==> config.mk <==
export PLATFORM = asap7
export DESIGN_NAME = vidmem_wr_sched
export DESIGN_NICKNAME = d
export VERILOG_FILES = /design/src/rtl/vid_pkg.sv /design/src/rtl/vidmem_addr_ctr.sv /design/src/rtl/vidmem_wr_sched.sv
export SDC_FILE = /design/constraint.sdc
export NUM_CORES = 1
export LEC_CHECK = 0
export BUFFER_PORTS_ARGS = -buffer_cell BUFx2_ASAP7_75t_R
export CORE_MARGIN = 1
export CORE_UTILIZATION = 60
export CORNER = WC
export CTS_BUF_LIST = BUFx8_ASAP7_75t_R
export DETAILED_ROUTE_END_ITERATION = 6
export MAX_ROUTING_LAYER = M5
export PLACE_DENSITY = 0.95
export SLEW_MARGIN = 15
export SYNTH_ARGS = -nofsm -noshare
export SYNTH_HDL_FRONTEND = slang
export SYNTH_SLANG_ARGS = --single-unit
==> constraint.sdc <==
# times in ps, capacitances in fF
create_clock -name clk -period 694 [get_ports clk]
set_input_delay 208.2 -clock clk [delete_from_list [all_inputs] [get_ports clk]]
set_output_delay 208.2 -clock clk [all_outputs]
set_load 2 [all_outputs]
==> src/rtl/vid_pkg.sv <==
// Shared types and default sizes for the video frame buffer write scheduler.
// Imported by the scheduler top and its address counter.
package vid_pkg;

  localparam int DEF_ADDR_W    = 17;
  localparam int DEF_DATA_W    = 12;
  localparam int DEF_FRAME_PIX = 131072;

  typedef enum logic [1:0] {
    ST_IDLE     = 2'd0,
    ST_CPU_XFER = 2'd1,
    ST_CP_XFER  = 2'd2
  } state_e;

  localparam logic [1:0] OWN_IDLE = 2'b00;
  localparam logic [1:0] OWN_CPU  = 2'b01;
  localparam logic [1:0] OWN_CP   = 2'b10;

endpackage

==> src/rtl/vidmem_addr_ctr.sv <==
// Frame write address counter: synchronous clear, increment, and wrap to 0
// after the last pixel of the frame.
module vidmem_addr_ctr
  import vid_pkg::*;
#(
  parameter int ADDR_W    = DEF_ADDR_W,
  parameter int FRAME_PIX = DEF_FRAME_PIX
) (
  input  logic              clk,
  input  logic              rst_n,
  input  logic              clr,
  input  logic              inc,
  output logic [ADDR_W-1:0] cnt,
  output logic              last
);

  localparam logic [ADDR_W-1:0] LAST_ADDR = ADDR_W'(FRAME_PIX - 1);

  assign last = (cnt == LAST_ADDR);

  always_ff @(posedge clk) begin
    if (!rst_n) begin
      cnt <= '0;
    end else if (clr) begin
      cnt <= '0;
    end else if (inc) begin
      cnt <= last ? '0 : cnt + ADDR_W'(1);
    end
  end

endmodule

==> src/rtl/vidmem_wr_sched.sv <==
// Arbitrates the frame buffer write port between the CPU store path and the
// coprocessor stream, generating sequential addresses and registered writes.
module vidmem_wr_sched
  import vid_pkg::*;
#(
  parameter int ADDR_W    = DEF_ADDR_W,
  parameter int DATA_W    = DEF_DATA_W,
  parameter int FRAME_PIX = DEF_FRAME_PIX
) (
  input  logic              clk,
  input  logic              rst_n,
  input  logic              cpu_start,
  input  logic              cpu_we,
  input  logic [DATA_W-1:0] cpu_wdata,
  input  logic              cpu_done,
  output logic              cpu_busy,
  input  logic              cp_start,
  input  logic              cp_valid,
  input  logic [DATA_W-1:0] cp_wdata,
  input  logic              cp_last,
  output logic              cp_ready,
  output logic              mem_we,
  output logic [ADDR_W-1:0] mem_waddr,
  output logic [DATA_W-1:0] mem_wdata,
  output logic [1:0]        owner,
  output logic              frame_done,
  output logic              cpu_drop
);

  state_e            state_q, state_d;
  logic              cpu_pend_q, cp_pend_q, cpu_drop_q;
  logic [1:0]        last_owner_q;
  logic              cpu_req, cp_req, grant_cpu, grant_cp;
  logic              wr_en, xfer_end, own_restart;
  logic              ctr_clr, ctr_inc, ctr_last;
  logic [DATA_W-1:0] wr_data;
  logic [ADDR_W-1:0] ctr;
  logic              vld_p1, fdone_p1;
  logic [ADDR_W-1:0] waddr_p1;
  logic [DATA_W-1:0] wdata_p1;

  vidmem_addr_ctr #(
    .ADDR_W   (ADDR_W),
    .FRAME_PIX(FRAME_PIX)
  ) u_ctr (
    .clk  (clk),
    .rst_n(rst_n),
    .clr  (ctr_clr),
    .inc  (ctr_inc),
    .cnt  (ctr),
    .last (ctr_last)
  );

  always_ff @(posedge clk) begin
    if (!rst_n) state_q <= ST_IDLE;
    else        state_q <= state_d;
  end

  always_comb begin
    state_d = state_q;
    case (state_q)
      ST_IDLE: begin
        if (grant_cpu)     state_d = ST_CPU_XFER;
        else if (grant_cp) state_d = ST_CP_XFER;
      end
      ST_CPU_XFER, ST_CP_XFER: begin
        if (xfer_end) state_d = ST_IDLE;
      end
      default: state_d = ST_IDLE;
    endcase
  end

  // A tie goes to whichever requester did not own the previous transfer.
  always_comb begin
    cpu_req     = cpu_start || cpu_pend_q;
    cp_req      = cp_start || cp_pend_q;
    grant_cpu   = 1'b0;
    grant_cp    = 1'b0;
    wr_en       = 1'b0;
    wr_data     = '0;
    xfer_end    = 1'b0;
    own_restart = 1'b0;
    ctr_clr     = 1'b0;
    ctr_inc     = 1'b0;
    owner       = OWN_IDLE;
    cp_ready    = 1'b0;
    case (state_q)
      ST_IDLE: begin
        if (cpu_req && cp_req) begin
          grant_cpu = (last_owner_q == OWN_CP);
          grant_cp  = (last_owner_q != OWN_CP);
        end else begin
          grant_cpu = cpu_req;
          grant_cp  = cp_req;
        end
        ctr_clr = grant_cpu || grant_cp;
      end
      ST_CPU_XFER: begin
        owner       = OWN_CPU;
        wr_en       = cpu_we;
        wr_data     = cpu_wdata;
        own_restart = cpu_start;
        xfer_end    = cpu_done || (cpu_we && ctr_last);
        ctr_clr     = xfer_end || own_restart;
        ctr_inc     = wr_en;
      end
      ST_CP_XFER: begin
        owner       = OWN_CP;
        cp_ready    = 1'b1;
        wr_en       = cp_valid;
        wr_data     = cp_wdata;
        own_restart = cp_start;
        xfer_end    = cp_valid && (cp_last || ctr_last);
        ctr_clr     = xfer_end || own_restart;
        ctr_inc     = wr_en;
      end
      default: ;
    endcase
    cpu_busy = (owner == OWN_CPU) || cpu_pend_q;
  end

  always_ff @(posedge clk) begin
    if (!rst_n) begin
      cpu_pend_q   <= 1'b0;
      cp_pend_q    <= 1'b0;
      last_owner_q <= OWN_CP;
      cpu_drop_q   <= 1'b0;
    end else begin
      if (cpu_we && (state_q != ST_CPU_XFER)) cpu_drop_q <= 1'b1;
      if (state_q == ST_IDLE) begin
        cpu_pend_q <= cpu_req && !grant_cpu;
        cp_pend_q  <= cp_req && !grant_cp;
        if (grant_cpu)     last_owner_q <= OWN_CPU;
        else if (grant_cp) last_owner_q <= OWN_CP;
      end else begin
        if ((state_q != ST_CPU_XFER) && cpu_start) cpu_pend_q <= 1'b1;
        if ((state_q != ST_CP_XFER) && cp_start)   cp_pend_q  <= 1'b1;
      end
    end
  end

  // Stage p1: registered write toward the video memory.
  always_ff @(posedge clk) begin
    if (!rst_n) begin
      vld_p1   <= 1'b0;
      fdone_p1 <= 1'b0;
      waddr_p1 <= '0;
      wdata_p1 <= '0;
    end else begin
      vld_p1   <= wr_en;
      fdone_p1 <= xfer_end;
      if (wr_en) begin
        waddr_p1 <= ctr;
        wdata_p1 <= wr_data;
      end
    end
  end

  assign mem_we     = vld_p1;
  assign mem_waddr  = waddr_p1;
  assign mem_wdata  = wdata_p1;
  assign frame_done = fdone_p1;
  assign cpu_drop   = cpu_drop_q;

endmodule

=== Yosys cells after proc, flatten, opt, wreduce, memory -nomap -nowiden ===
Index checks and enable logic that the tools add are counted.

* Flip-flop bits (word level): 55
* Input bits: 32
* Output and inout port bits: 36
* Word-level logic and storage cells: 69

* $add $sub $neg: 1
* Equality and inequality tests: 10
* Muxes and demuxes: 21
* Bitwise logic cells: 1
* Reduce and logical (&&, ||, !) cells: 26

{| class="wikitable"
|+ Operator list
! operator !! number
|-
| one-hot mux 12 bit (2 select lines) || 1
|-
| adder 17 x 1 -> 17 bit (second input constant) || 1
|-
| == test 17 bit (second input constant) || 1
|-
| two-way mux 17 bit || 1
|-
| two-way mux 1 bit || 11
|-
| logical AND 1 bit || 8
|-
| logical OR 1 bit || 8
|-
| one-hot mux 2 bit (2 select lines) || 2
|-
| two-way mux 2 bit || 3
|-
| inequality test 2 bit (second input constant) || 3
|-
| nonzero test 2 bit || 3
|-
| == test 2 x 1 -> 1 bit (second input constant) || 2
|-
| == test 2 bit (second input constant) || 2
|-
| one-hot mux 1 bit (2 select lines) || 2
|-
| AND reduction 2 bit || 2
|-
| OR reduction 2 bit || 2
|-
| inequality test 3 bit (second input constant) || 1
|-
| one-hot mux 1 bit (3 select lines) || 1
|-
| logical NOT 1 bit || 2
|-
| logical NOT 2 bit || 1
|-
| inequality test 2 x 1 -> 1 bit (second input constant) || 1
|-
| inverter 1 bit || 1
|}

=== Logic depth before layout (Yosys ltp) ===
Gate-level depths: netlist of the first run.

* Depth after elaboration: 8
* Mapped depth: 7

=== Hierarchy ===
Synthesis of the first run repeated with hierarchy kept, for this count alone.

* Cells, all modules: 336
* Area total of the unflattened synthesis: 42.763 sq um

{| class="wikitable"
|+ Modules (own cells, without submodules)
! module !! times used !! cells an instance !! area each (sq um) !! seq. area each (sq um)
|-
| vidmem_wr_sched || 1 || 232 || 30.151 || 11.081
|-
| vidmem_addr_ctr || 1 || 104 || 12.612 || 4.957
|}

=== Least setup slack after synthesis of the first run ===
Ideal clock, no wire load.

* Kind: input port to flip-flop
* Start point: in cp_valid
* End point: reg u_ctr.cnt[6]
* Library setup time: 29.4 ps
* Data arrival time: 480.5 ps
* Data required time: 664.6 ps
* Setup slack: 184.1 ps
* Stages: 6
* Path buffers: 1
* Path through: AND3x1 -> NOR2x1 -> BUFx2 -> OR4x1 -> NAND2x1 -> AND3x1

* Longest elaborated chain between the ends: 4

{| class="wikitable"
|+ Ends and longest elaborated chain
! element !! RTL line !! source
|-
| start: declaration || vidmem_wr_sched.sv:18 || <nowiki>input logic cp_valid,</nowiki>
|-
| logical AND 1 bit || vidmem_wr_sched.sv:113 || <nowiki>xfer_end = cp_valid && (cp_last || ctr_last);</nowiki>
|-
| logical OR 1 bit || vidmem_wr_sched.sv:114 || <nowiki>ctr_clr = xfer_end || own_restart;</nowiki>
|-
| one-hot mux 1 bit (3 select lines) || vidmem_wr_sched.sv:87 || <nowiki>case (state_q)</nowiki>
|-
| OR reduction 2 bit (no source line) || - ||
|-
| end signal: assignment || vidmem_addr_ctr.sv:27 || <nowiki>cnt <= last ? '0 : cnt + ADDR_W'(1);</nowiki>
|-
| end: declaration || vidmem_addr_ctr.sv:13 || <nowiki>output logic [ADDR_W-1:0] cnt,</nowiki>
|}

Parallel ways exist; a longest one is shown, timed or not.
A chain may end at the register's enable or synchronous reset.

=== Worst setup path after layout of the first run ===
* Start point: reg state_q[1]
* End point: out owner[1]

* Longest elaborated chain between the ends: 2

{| class="wikitable"
|+ Ends and longest elaborated chain
! element !! RTL line !! source
|-
| start: declaration || vidmem_wr_sched.sv:30 || <nowiki>state_e state_q, state_d;</nowiki>
|-
| start signal: assignment || vidmem_wr_sched.sv:56 || <nowiki>else state_q <= state_d;</nowiki>
|-
| == test 2 bit / == test 2 x 1 -> 1 bit (equally long branches) || vidmem_wr_sched.sv:87 ||
|-
| one-hot mux 2 bit (2 select lines) * || vidmem_wr_sched.sv:87 ||
|-
| end: declaration || vidmem_wr_sched.sv:25 || <nowiki>output logic [1:0] owner,</nowiki>
|}

Mark *: on every way between the ends. The rest lies on a longest branch, timed or not.

==> flow_summary.toml, run 1 <==
[worst_hold_path]
holdPathStages = 1
holdPathEnd = "u_ctr.cnt[16]"
hold_class = "flop to flop"
hold_path.startpoint = "u_ctr.cnt[16]"

[timing]
clock_skew_ps = 4.11
fin_ws_ps = 113
setup_viol = 0
rsz0062_at_grt = "no"
finalMaxSlewViolations = 0
max_freq_mhz = 1720
finalCriticalPeriod_ps = 581
hold_violations = 0
maxSlewHeadroom_pct = 50.1
period_share_pct = 83.7
finalSetupTns_ps = 0
worst_pin_slew_ps = 160

[floorplanning]
coreArea_sq_um = 61.7
die_x_microns = 9.95
die_h_microns = 9.95
initial_core_util_pct = 61.4
ios = 68
rows = 29
dieArea_sq_um = 99.0

[yosys]
ys_ff_latch = 55
syn-instance-count = 298
syn-num-nets = 330
avgSynthCellArea_sq_um = 0.127
ys_seq_area_share_pct = 42.3
syn_area_sq_um = 37.9
yosysWarnings = 1
synth_cell_types = 27

[critical_path]
regToRegSetupSlack_ps = 187
path_class = "flop to primary output"
required_ps = 486
crit_path_end_kind = "primary output"
crit_fanout = 15
cp.arrival_ps = 373
worstRegToRegCells = 7
startpoint_type = "flop"
rr_startpoint = "state_q[1]"
rr_endpoint = "u_ctr.cnt[6]"

[power_and_ir_drop]
total_power_mw = 0.280
ir_worst_vdd_mv = 2.06
powerDensity_nw_per_um2 = 6590
power_leakage_nw = 524

[detailed_routing]
drt_iter0_markers = 100
post-route-drc-count = 0
post_drt_via_cell_ratio = 6.64
wire_per_inst_microns = 1.69
vias = 2583
postRouteAntennaNets = 0
drt_first_pass_iters = 4
wl_microns = 656

[cts]
cts.sinks = 55
clock_latency_ps = 70
post-cts-setup-buffers = 0
tritoncts = "done"
cts_max_path_buffers = 2
cts_buffers = 5
cts_root_buf = "BUFx8"
clkTransAtPathRegs_ps = 28
cts_max_level = 2
postCtsHoldBufs = 0
cts-resized-gates = 0

[global_routing]
grtUsagem2_pct = 18.7
m3_usage_pct = 16.8
grt_max_degree = 37
grt_pass1_vias = 2522
grt_usage_pct = 10.8
grt_pass1_wl_microns = 1100
busiest_layer = "M2"
grt_use_m4_pct = 2.56
grt-ovfl-total = 0

[layout]
fillers = 324
fin_util_pct = 68.8
area_delta_synth_final_pct = 12.0
antenna_cells = 0
final_common_cell = "BUFx2"
final_nets = 362
final_layout_size_suffix_gt1_share_pct = 42.3
final_area_sq_um = 42.5
final_cell_mix = "68 x BUFx2, 55 x DFFHQNx1, 43 x INVx1"
register_area_sq_um = 16.0
multi_input_area_sq_um = 16.7

[placed_design]
placed_area_sq_um = 41.4
io_buffers = 67
gp_congestion = 0.567
hpwl_microns = 504
place_ws_ps = 132

[status]
outcome = "complete, no violations"

[flow_run]
cap_violations = 0
-- worst max-delay path, cell delays in order (launching register included) --
cell and delay, ps:
DFFHQNx1 111, INVx1 61, AND2x2 78, BUFx2 50
-- power breakdown --
part           leakage (nW)  internal, mW  switching [mW]
Sequential              145         0.108         0.00759
Combinational           359        0.0562          0.0636
Clock                  20.0        0.0207          0.0234
Total                   524         0.185          0.0945
-- cell type report --
class	count	share of cell area, %
clock buffer	5	2.06
sequential	55	37.8
timing repair buffer	69	11.9
inverter	43	4.43
clock inverter	3	0.549
tap	58	3.98
multi-input combinational	156	39.3
-- worst max path at each step --
stage	startpoint	to	slack, ps	depth (start not counted)
final	state_q[1]	owner[1]	113	3
after CTS	state_q[1]	cp_ready	116	3
after detailed placement	cp_valid	u_ctr.cnt[6]	132	7
after global routing	state_q[1]	cp_ready	102	3
after global placement	cp_valid	u_ctr.cnt[6]	138	7
after floorplan	cp_valid	u_ctr.cnt[6]	184	6
-- sequential cells by signal, indices dropped and copies added, names as in the netlist --
register / cells
mem_waddr: 17
u_ctr.cnt: 17
cp_pend_q: 1
state_q: 2
frame_done: 1
last_owner_q: 2
cpu_pend_q: 1
mem_we: 1
cpu_drop: 1
mem_wdata: 12
-- layer usage --
metal,vias to the layer above,routed length (microns)
M1,1041,-
M2,1322,247
M3,182,306
M4,38,74
M5,0,27
M6,0,0
M7,-,0
-- logic make-up after synthesis --
kind of cell | Yosys count | share of synthesized area, %
and+or+nand+nor | 81 | 19.5
DFF | 55 | 42.3
buffers and inverters | 87 | 13.6
xor gates and xnor gates | 7 | 2.96
AOI/OAI and AO/OA | 68 | 21.6
-- Yosys cell counts --
master	n	area, sq um
OAI21x1	7	0.816
AND2x4	1	0.146
XOR2x2	4	0.642
DFFHQNx1	55	16.0
AO221x1	12	1.75
BUFx6f	1	0.146
AND2x2	15	1.31
OR3x1	6	0.525
BUFx2	42	3.06
AND3x1	14	1.22
BUFx3	1	0.0875
AND4x1	2	0.204
AOI22x1	1	0.146
AO21x1	5	0.437
AOI211x1	2	0.350
AO32x1	1	0.117
AOI21x1	4	0.467
OA21x2	6	0.612
NAND2x1	24	2.10
XNOR2x2	3	0.481
OA211x2	30	3.50
OR4x1	8	0.816
NOR3x1	1	0.160
INVx1	43	1.88
OR5x1	1	0.117
OR2x2	4	0.350
NOR2x1	5	0.437
-- stage by stage --
step / std cells / hold slack [ps]
2_1_floorplan: 298 / 83.8
3_3_place_gp: 381 / 86.5
3_5_place_dp: 381 / 88.8
4_1_cts: 389 / 89.0
5_1_grt: 389 / 94.1
6_report: 389 / 89.6
(Power assumes the default switching activity.)
==> run 2: changes to the inputs <==
--- a/config.mk
+++ b/config.mk
@@ -7,12 +7,12 @@
 export LEC_CHECK = 0
 export BUFFER_PORTS_ARGS = -buffer_cell BUFx2_ASAP7_75t_R
 export CORE_MARGIN = 1
-export CORE_UTILIZATION = 60
+export CORE_UTILIZATION = 56
 export CORNER = WC
 export CTS_BUF_LIST = BUFx8_ASAP7_75t_R
 export DETAILED_ROUTE_END_ITERATION = 6
 export MAX_ROUTING_LAYER = M5
-export PLACE_DENSITY = 0.95
+export PLACE_DENSITY = 0.92
 export SLEW_MARGIN = 15
 export SYNTH_ARGS = -nofsm -noshare
 export SYNTH_HDL_FRONTEND = slang
==> constraint.sdc (replaced) <==
# times in ps, capacitances in fF
create_clock -name clk -period 563 [get_ports clk]
set_input_delay 168.9 -clock clk [delete_from_list [all_inputs] [get_ports clk]]
set_output_delay 168.9 -clock clk [all_outputs]
set_load 2 [all_outputs]
==> flow_summary.toml, run 2 (synthesis gave the netlist of run 1 again) <==
[critical_path]
startpoint_type = "flop"
crit_fanout = 15
cp.buffers_inverters = 2
cp.arrival_ps = 374
crit_family = "buffers and inverters"
max_stage_delay_ps = 109
required_ps = 394
critPathSlowestCell = "DFFHQNx1"
crit_path_end_kind = "primary output"
path_class = "flop to primary output"
cp_cell_sequence = "INVx1, AND2x2, BUFx2"

[layout]
final_layout_size_suffix_gt1_share_pct = 42.5
fillers = 346
antenna_cells = 0
final_common_cell = "BUFx2"
final_cell_mix = "70 x BUFx2, 55 x DFFHQNx1, 44 x INVx1"
final_nets = 365
area_delta_synth_final_pct = 12.8

[cts]
cts_max_level = 2
cts.sinks = 55
cts_root_buf = "BUFx8"
clkTransAtPathRegs_ps = 27
cts-resized-gates = 0
tritoncts = "done"
cts_max_path_buffers = 2
post-cts-setup-buffers = 0
clock_latency_ps = 70
cts_buffers = 5
postCtsHoldBufs = 0

[timing]
max_freq_mhz = 1840
finalSetupTns_ps = 0
hold_violations = 0
rsz0062_at_grt = "no"
setup_viol = 0
period_share_pct = 96.5
worst_pin_slew_ps = 139
clock_skew_ps = 3.39
finalCriticalPeriod_ps = 543
maxSlewHeadroom_pct = 56.6
finalMaxSlewViolations = 0

[power_and_ir_drop]
powerDensity_nw_per_um2 = 8070
ir_worst_vdd_mv = 2.39
power_leakage_nw = 530
total_power_mw = 0.345

[detailed_routing]
post_drt_via_cell_ratio = 6.62
wire_per_inst_microns = 1.70
drt_iter0_markers = 78
vias = 2607
drt_first_pass_iters = 4
post-route-drc-count = 0
postRouteAntennaNets = 0
wl_microns = 670

[global_routing]
grt_pass1_wl_microns = 1080
grt_max_degree = 34
grt-ovfl-total = 0
grt_pass1_vias = 2463
grt_usage_pct = 10.5

[flow_run]
cap_violations = 0

[placed_design]
gp_congestion = 0.554
io_buffers = 67
hpwl_microns = 503

[floorplanning]
coreArea_sq_um = 66.0
ios = 68
rows = 30
initial_core_util_pct = 57.4
die_x_microns = 10.2
dieArea_sq_um = 105
die_h_microns = 10.2

[status]
outcome = "complete, no violations"

[worst_hold_path]
hold_class = "flop to flop"
-- run 2: changes by cell type in the layout (fill, tap and decap cells not counted) --
| cell | delta |
|---|---|
| BUFx2 | +2 |
| INVx2 | -1 |
| INVx1 | +1 |
| BUFx6f | +1 |
| INVx3 | +2 |
| INVx4 | -2 |
-- run 2: worst paths after layout --
path,start,to,slack [ps],depth (start not counted)
worst max-delay path,state_q[1],owner[1],20,3
worst min-delay path,u_ctr.cnt[16],u_ctr.cnt[16],89,1
worst max register to register,u_ctr.cnt[10],u_ctr.cnt[11],78,6
worst min register to register,u_ctr.cnt[16],u_ctr.cnt[16],89,1
-- run 2: layout make-up --
cell class	instances	area [sq um]	share of cell area, %
sequential	55	16.0	37.5
clock buffer	5	0.875	2.04
inverter	43	1.88	4.40
multi-input combinational	156	16.7	39.1
tap	60	1.75	4.09
timing repair buffer	72	5.34	12.5
clock inverter	3	0.190	0.443
-- run 2: metrics by stage --
step / setup slack, ps / hold WS (ps) / utilization [%] / cells / cell area (sq um)
floorplan: 84.8 / 83.8 / - / 298 / 37.9
global placement: 76.2 / 88.2 / 63.2 / 386 / 41.7
detailed placement: 73.4 / 88.6 / 63.2 / 386 / 41.7
CTS: 18.4 / 88.8 / 64.8 / 394 / 42.8
global route: 5.06 / 92.9 / 64.8 / 394 / 42.8
finish: 19.6 / 88.5 / 64.8 / 394 / 42.8
-- run 2: metal layers --
layer	up-vias	track usage, %	wire length (microns)	part of all wire (%)
M7	-	-	0	0
M6	0	-	0	0
M5	0	2.59	26	3.9
M4	28	2.72	84	13
M3	178	16.0	309	46
M2	1354	17.9	249	37
M1	1047	-	-	-
-- run 2: power breakdown --
part | internal, mW | switching [mW]
clock network | 0.0252 | 0.0287
logic | 0.0698 | 0.0789
registers | 0.133 | 0.00899
==> run 3: changes to the inputs <==
--- a/config.mk
+++ b/config.mk
@@ -6,6 +6,7 @@
 export NUM_CORES = 1
 export LEC_CHECK = 0
 export BUFFER_PORTS_ARGS = -buffer_cell BUFx2_ASAP7_75t_R
+export CAP_MARGIN = 40
 export CORE_MARGIN = 1
 export CORE_UTILIZATION = 56
 export CORNER = WC
==> constraint.sdc (replaced) <==
# times in ps, capacitances in fF
create_clock -name clk -period 563 [get_ports clk]
set_input_delay 56.3 -clock clk [delete_from_list [all_inputs] [get_ports clk]]
set_output_delay 56.3 -clock clk [all_outputs]
set_load 2 [all_outputs]
==> flow_summary.toml, run 3 (synthesis gave the netlist of run 1 again) <==
[layout]
final_cell_mix = "68 x BUFx2, 55 x DFFHQNx1, 43 x INVx1"
fin_util_pct = 64.6
area_delta_synth_final_pct = 12.6
final_common_cell = "BUFx2"
stdcell_count = 391
final_nets = 362
antenna_cells = 0
final_layout_size_suffix_gt1_share_pct = 42.3

[detailed_routing]
dr_wl_m4_microns = 79
post-route-drc-count = 0
wl_m2_microns = 256
top_layer = "M5"
m3_length_microns = 297
postRouteAntennaNets = 0
wire_per_inst_microns = 1.69
wl_microns = 660
vias = 2586
post_drt_via_cell_ratio = 6.61
drt_first_pass_iters = 3
drt_iter0_markers = 118

[cts]
clkTransAtPathRegs_ps = 29
cts_max_level = 2
postCtsHoldBufs = 0
cts_root_buf = "BUFx8"
cts.sinks = 55
tritoncts = "done"
clock_latency_ps = 70
cts_buffers = 5
cts-resized-gates = 0
post-cts-setup-buffers = 0
cts_max_path_buffers = 2

[critical_path]
crit_end = "u_ctr.cnt[11]"
critPathLaunch = "u_ctr.cnt[8]"
rr_endpoint = "u_ctr.cnt[11]"
startpoint_type = "flop"
path_class = "flop to flop"
crit_fanout = 13
cp.arrival_ps = 557
required_ps = 630
rr_startpoint = "u_ctr.cnt[8]"
crit_path_end_kind = "flop"
worstRegToRegCells = 6
regToRegSetupSlack_ps = 73

[flow_run]
cap_violations = 0

[placed_design]
dp.cells = 383
io_buffers = 67
gp_congestion = 0.556
hpwl_microns = 488

[timing]
clock_skew_ps = 3.93
worst_pin_slew_ps = 165
rsz0062_at_grt = "no"
max_freq_mhz = 2040
finalMaxSlewViolations = 0
maxSlewHeadroom_pct = 48.3
hold_violations = 0
period_share_pct = 87.0
hold_slack_ps = 30.1
finalCriticalPeriod_ps = 490
setup_viol = 0
finalSetupTns_ps = 0

[power_and_ir_drop]
powerDensity_nw_per_um2 = 8210
ir_worst_vdd_mv = 2.34
power_leakage_nw = 528

[floorplanning]
ios = 68
dieArea_sq_um = 105
die_h_microns = 10.2
die_x_microns = 10.2
rows = 30
coreArea_sq_um = 66.0
initial_core_util_pct = 57.4

[global_routing]
grt_usage_pct = 10.4
grt_pass1_vias = 2400
grt-ovfl-total = 0
grt_pass1_wl_microns = 1090
grt_max_degree = 37

[status]
outcome = "complete, no violations"

[worst_hold_path]
hold_class = "input port to flop"
holdPathStages = 3
==> run 3: final cells by class <==
class,count,area [sq um]
Clock buffer,6,1.05
Sequential cell,55,16.0
Multi-Input combinational cell,156,16.7
Fill cell,324,23.4
Timing Repair Buffer,69,5.07
Inverter,43,1.88
Clock inverter,2,0.190
Tap cell,60,1.75
==> run 3: how the worst min path moves through the flow <==
stage,startpoint,end,slack (ps)
floorplan,cpu_done,frame_done,73
global placement,u_ctr.cnt[16],u_ctr.cnt[16],91
detailed placement,u_ctr.cnt[16],u_ctr.cnt[16],91
CTS,cpu_done,frame_done,30
global route,cpu_done,frame_done,33
finish,cpu_done,frame_done,30
==> run 3: stage by stage <==
stage	power (mW)	area [sq um]	setup WS, ps
3_3_place_gp	0.292	41.5	88.7
5_1_grt	0.362	42.7	60.7
6_report	0.350	42.7	73.2
2_1_floorplan	0.277	37.9	84.8
3_5_place_dp	0.294	41.5	82.4
4_1_cts	0.351	42.7	77.8
==> run 3: where the power goes <==
part / internal (mW) / switching, mW / leakage (nW)
registers: 0.133 / 0.00904 / 145
clock network: 0.0301 / 0.0293 / 23.0
logic: 0.0694 / 0.0789 / 361
total: 0.232 / 0.117 / 528
==> run 3: worst max-delay path, stage by stage, from the launching register on <==
cell	delay, ps
DFFHQNx1	111
OR4x1	87
OR4x1	77
OR3x1	55
OR2x2	50
AND2x4	47
OA211x2	58
==> run 3: per-layer routing <==
metal  global-route usage [%]  vias to the layer above
M7                          -                        -
M4                       2.76                       31
M3                       14.9                      148
M6                          -                        0
M1                          -                     1041
M2                       19.3                     1366
M5                       2.29                        0
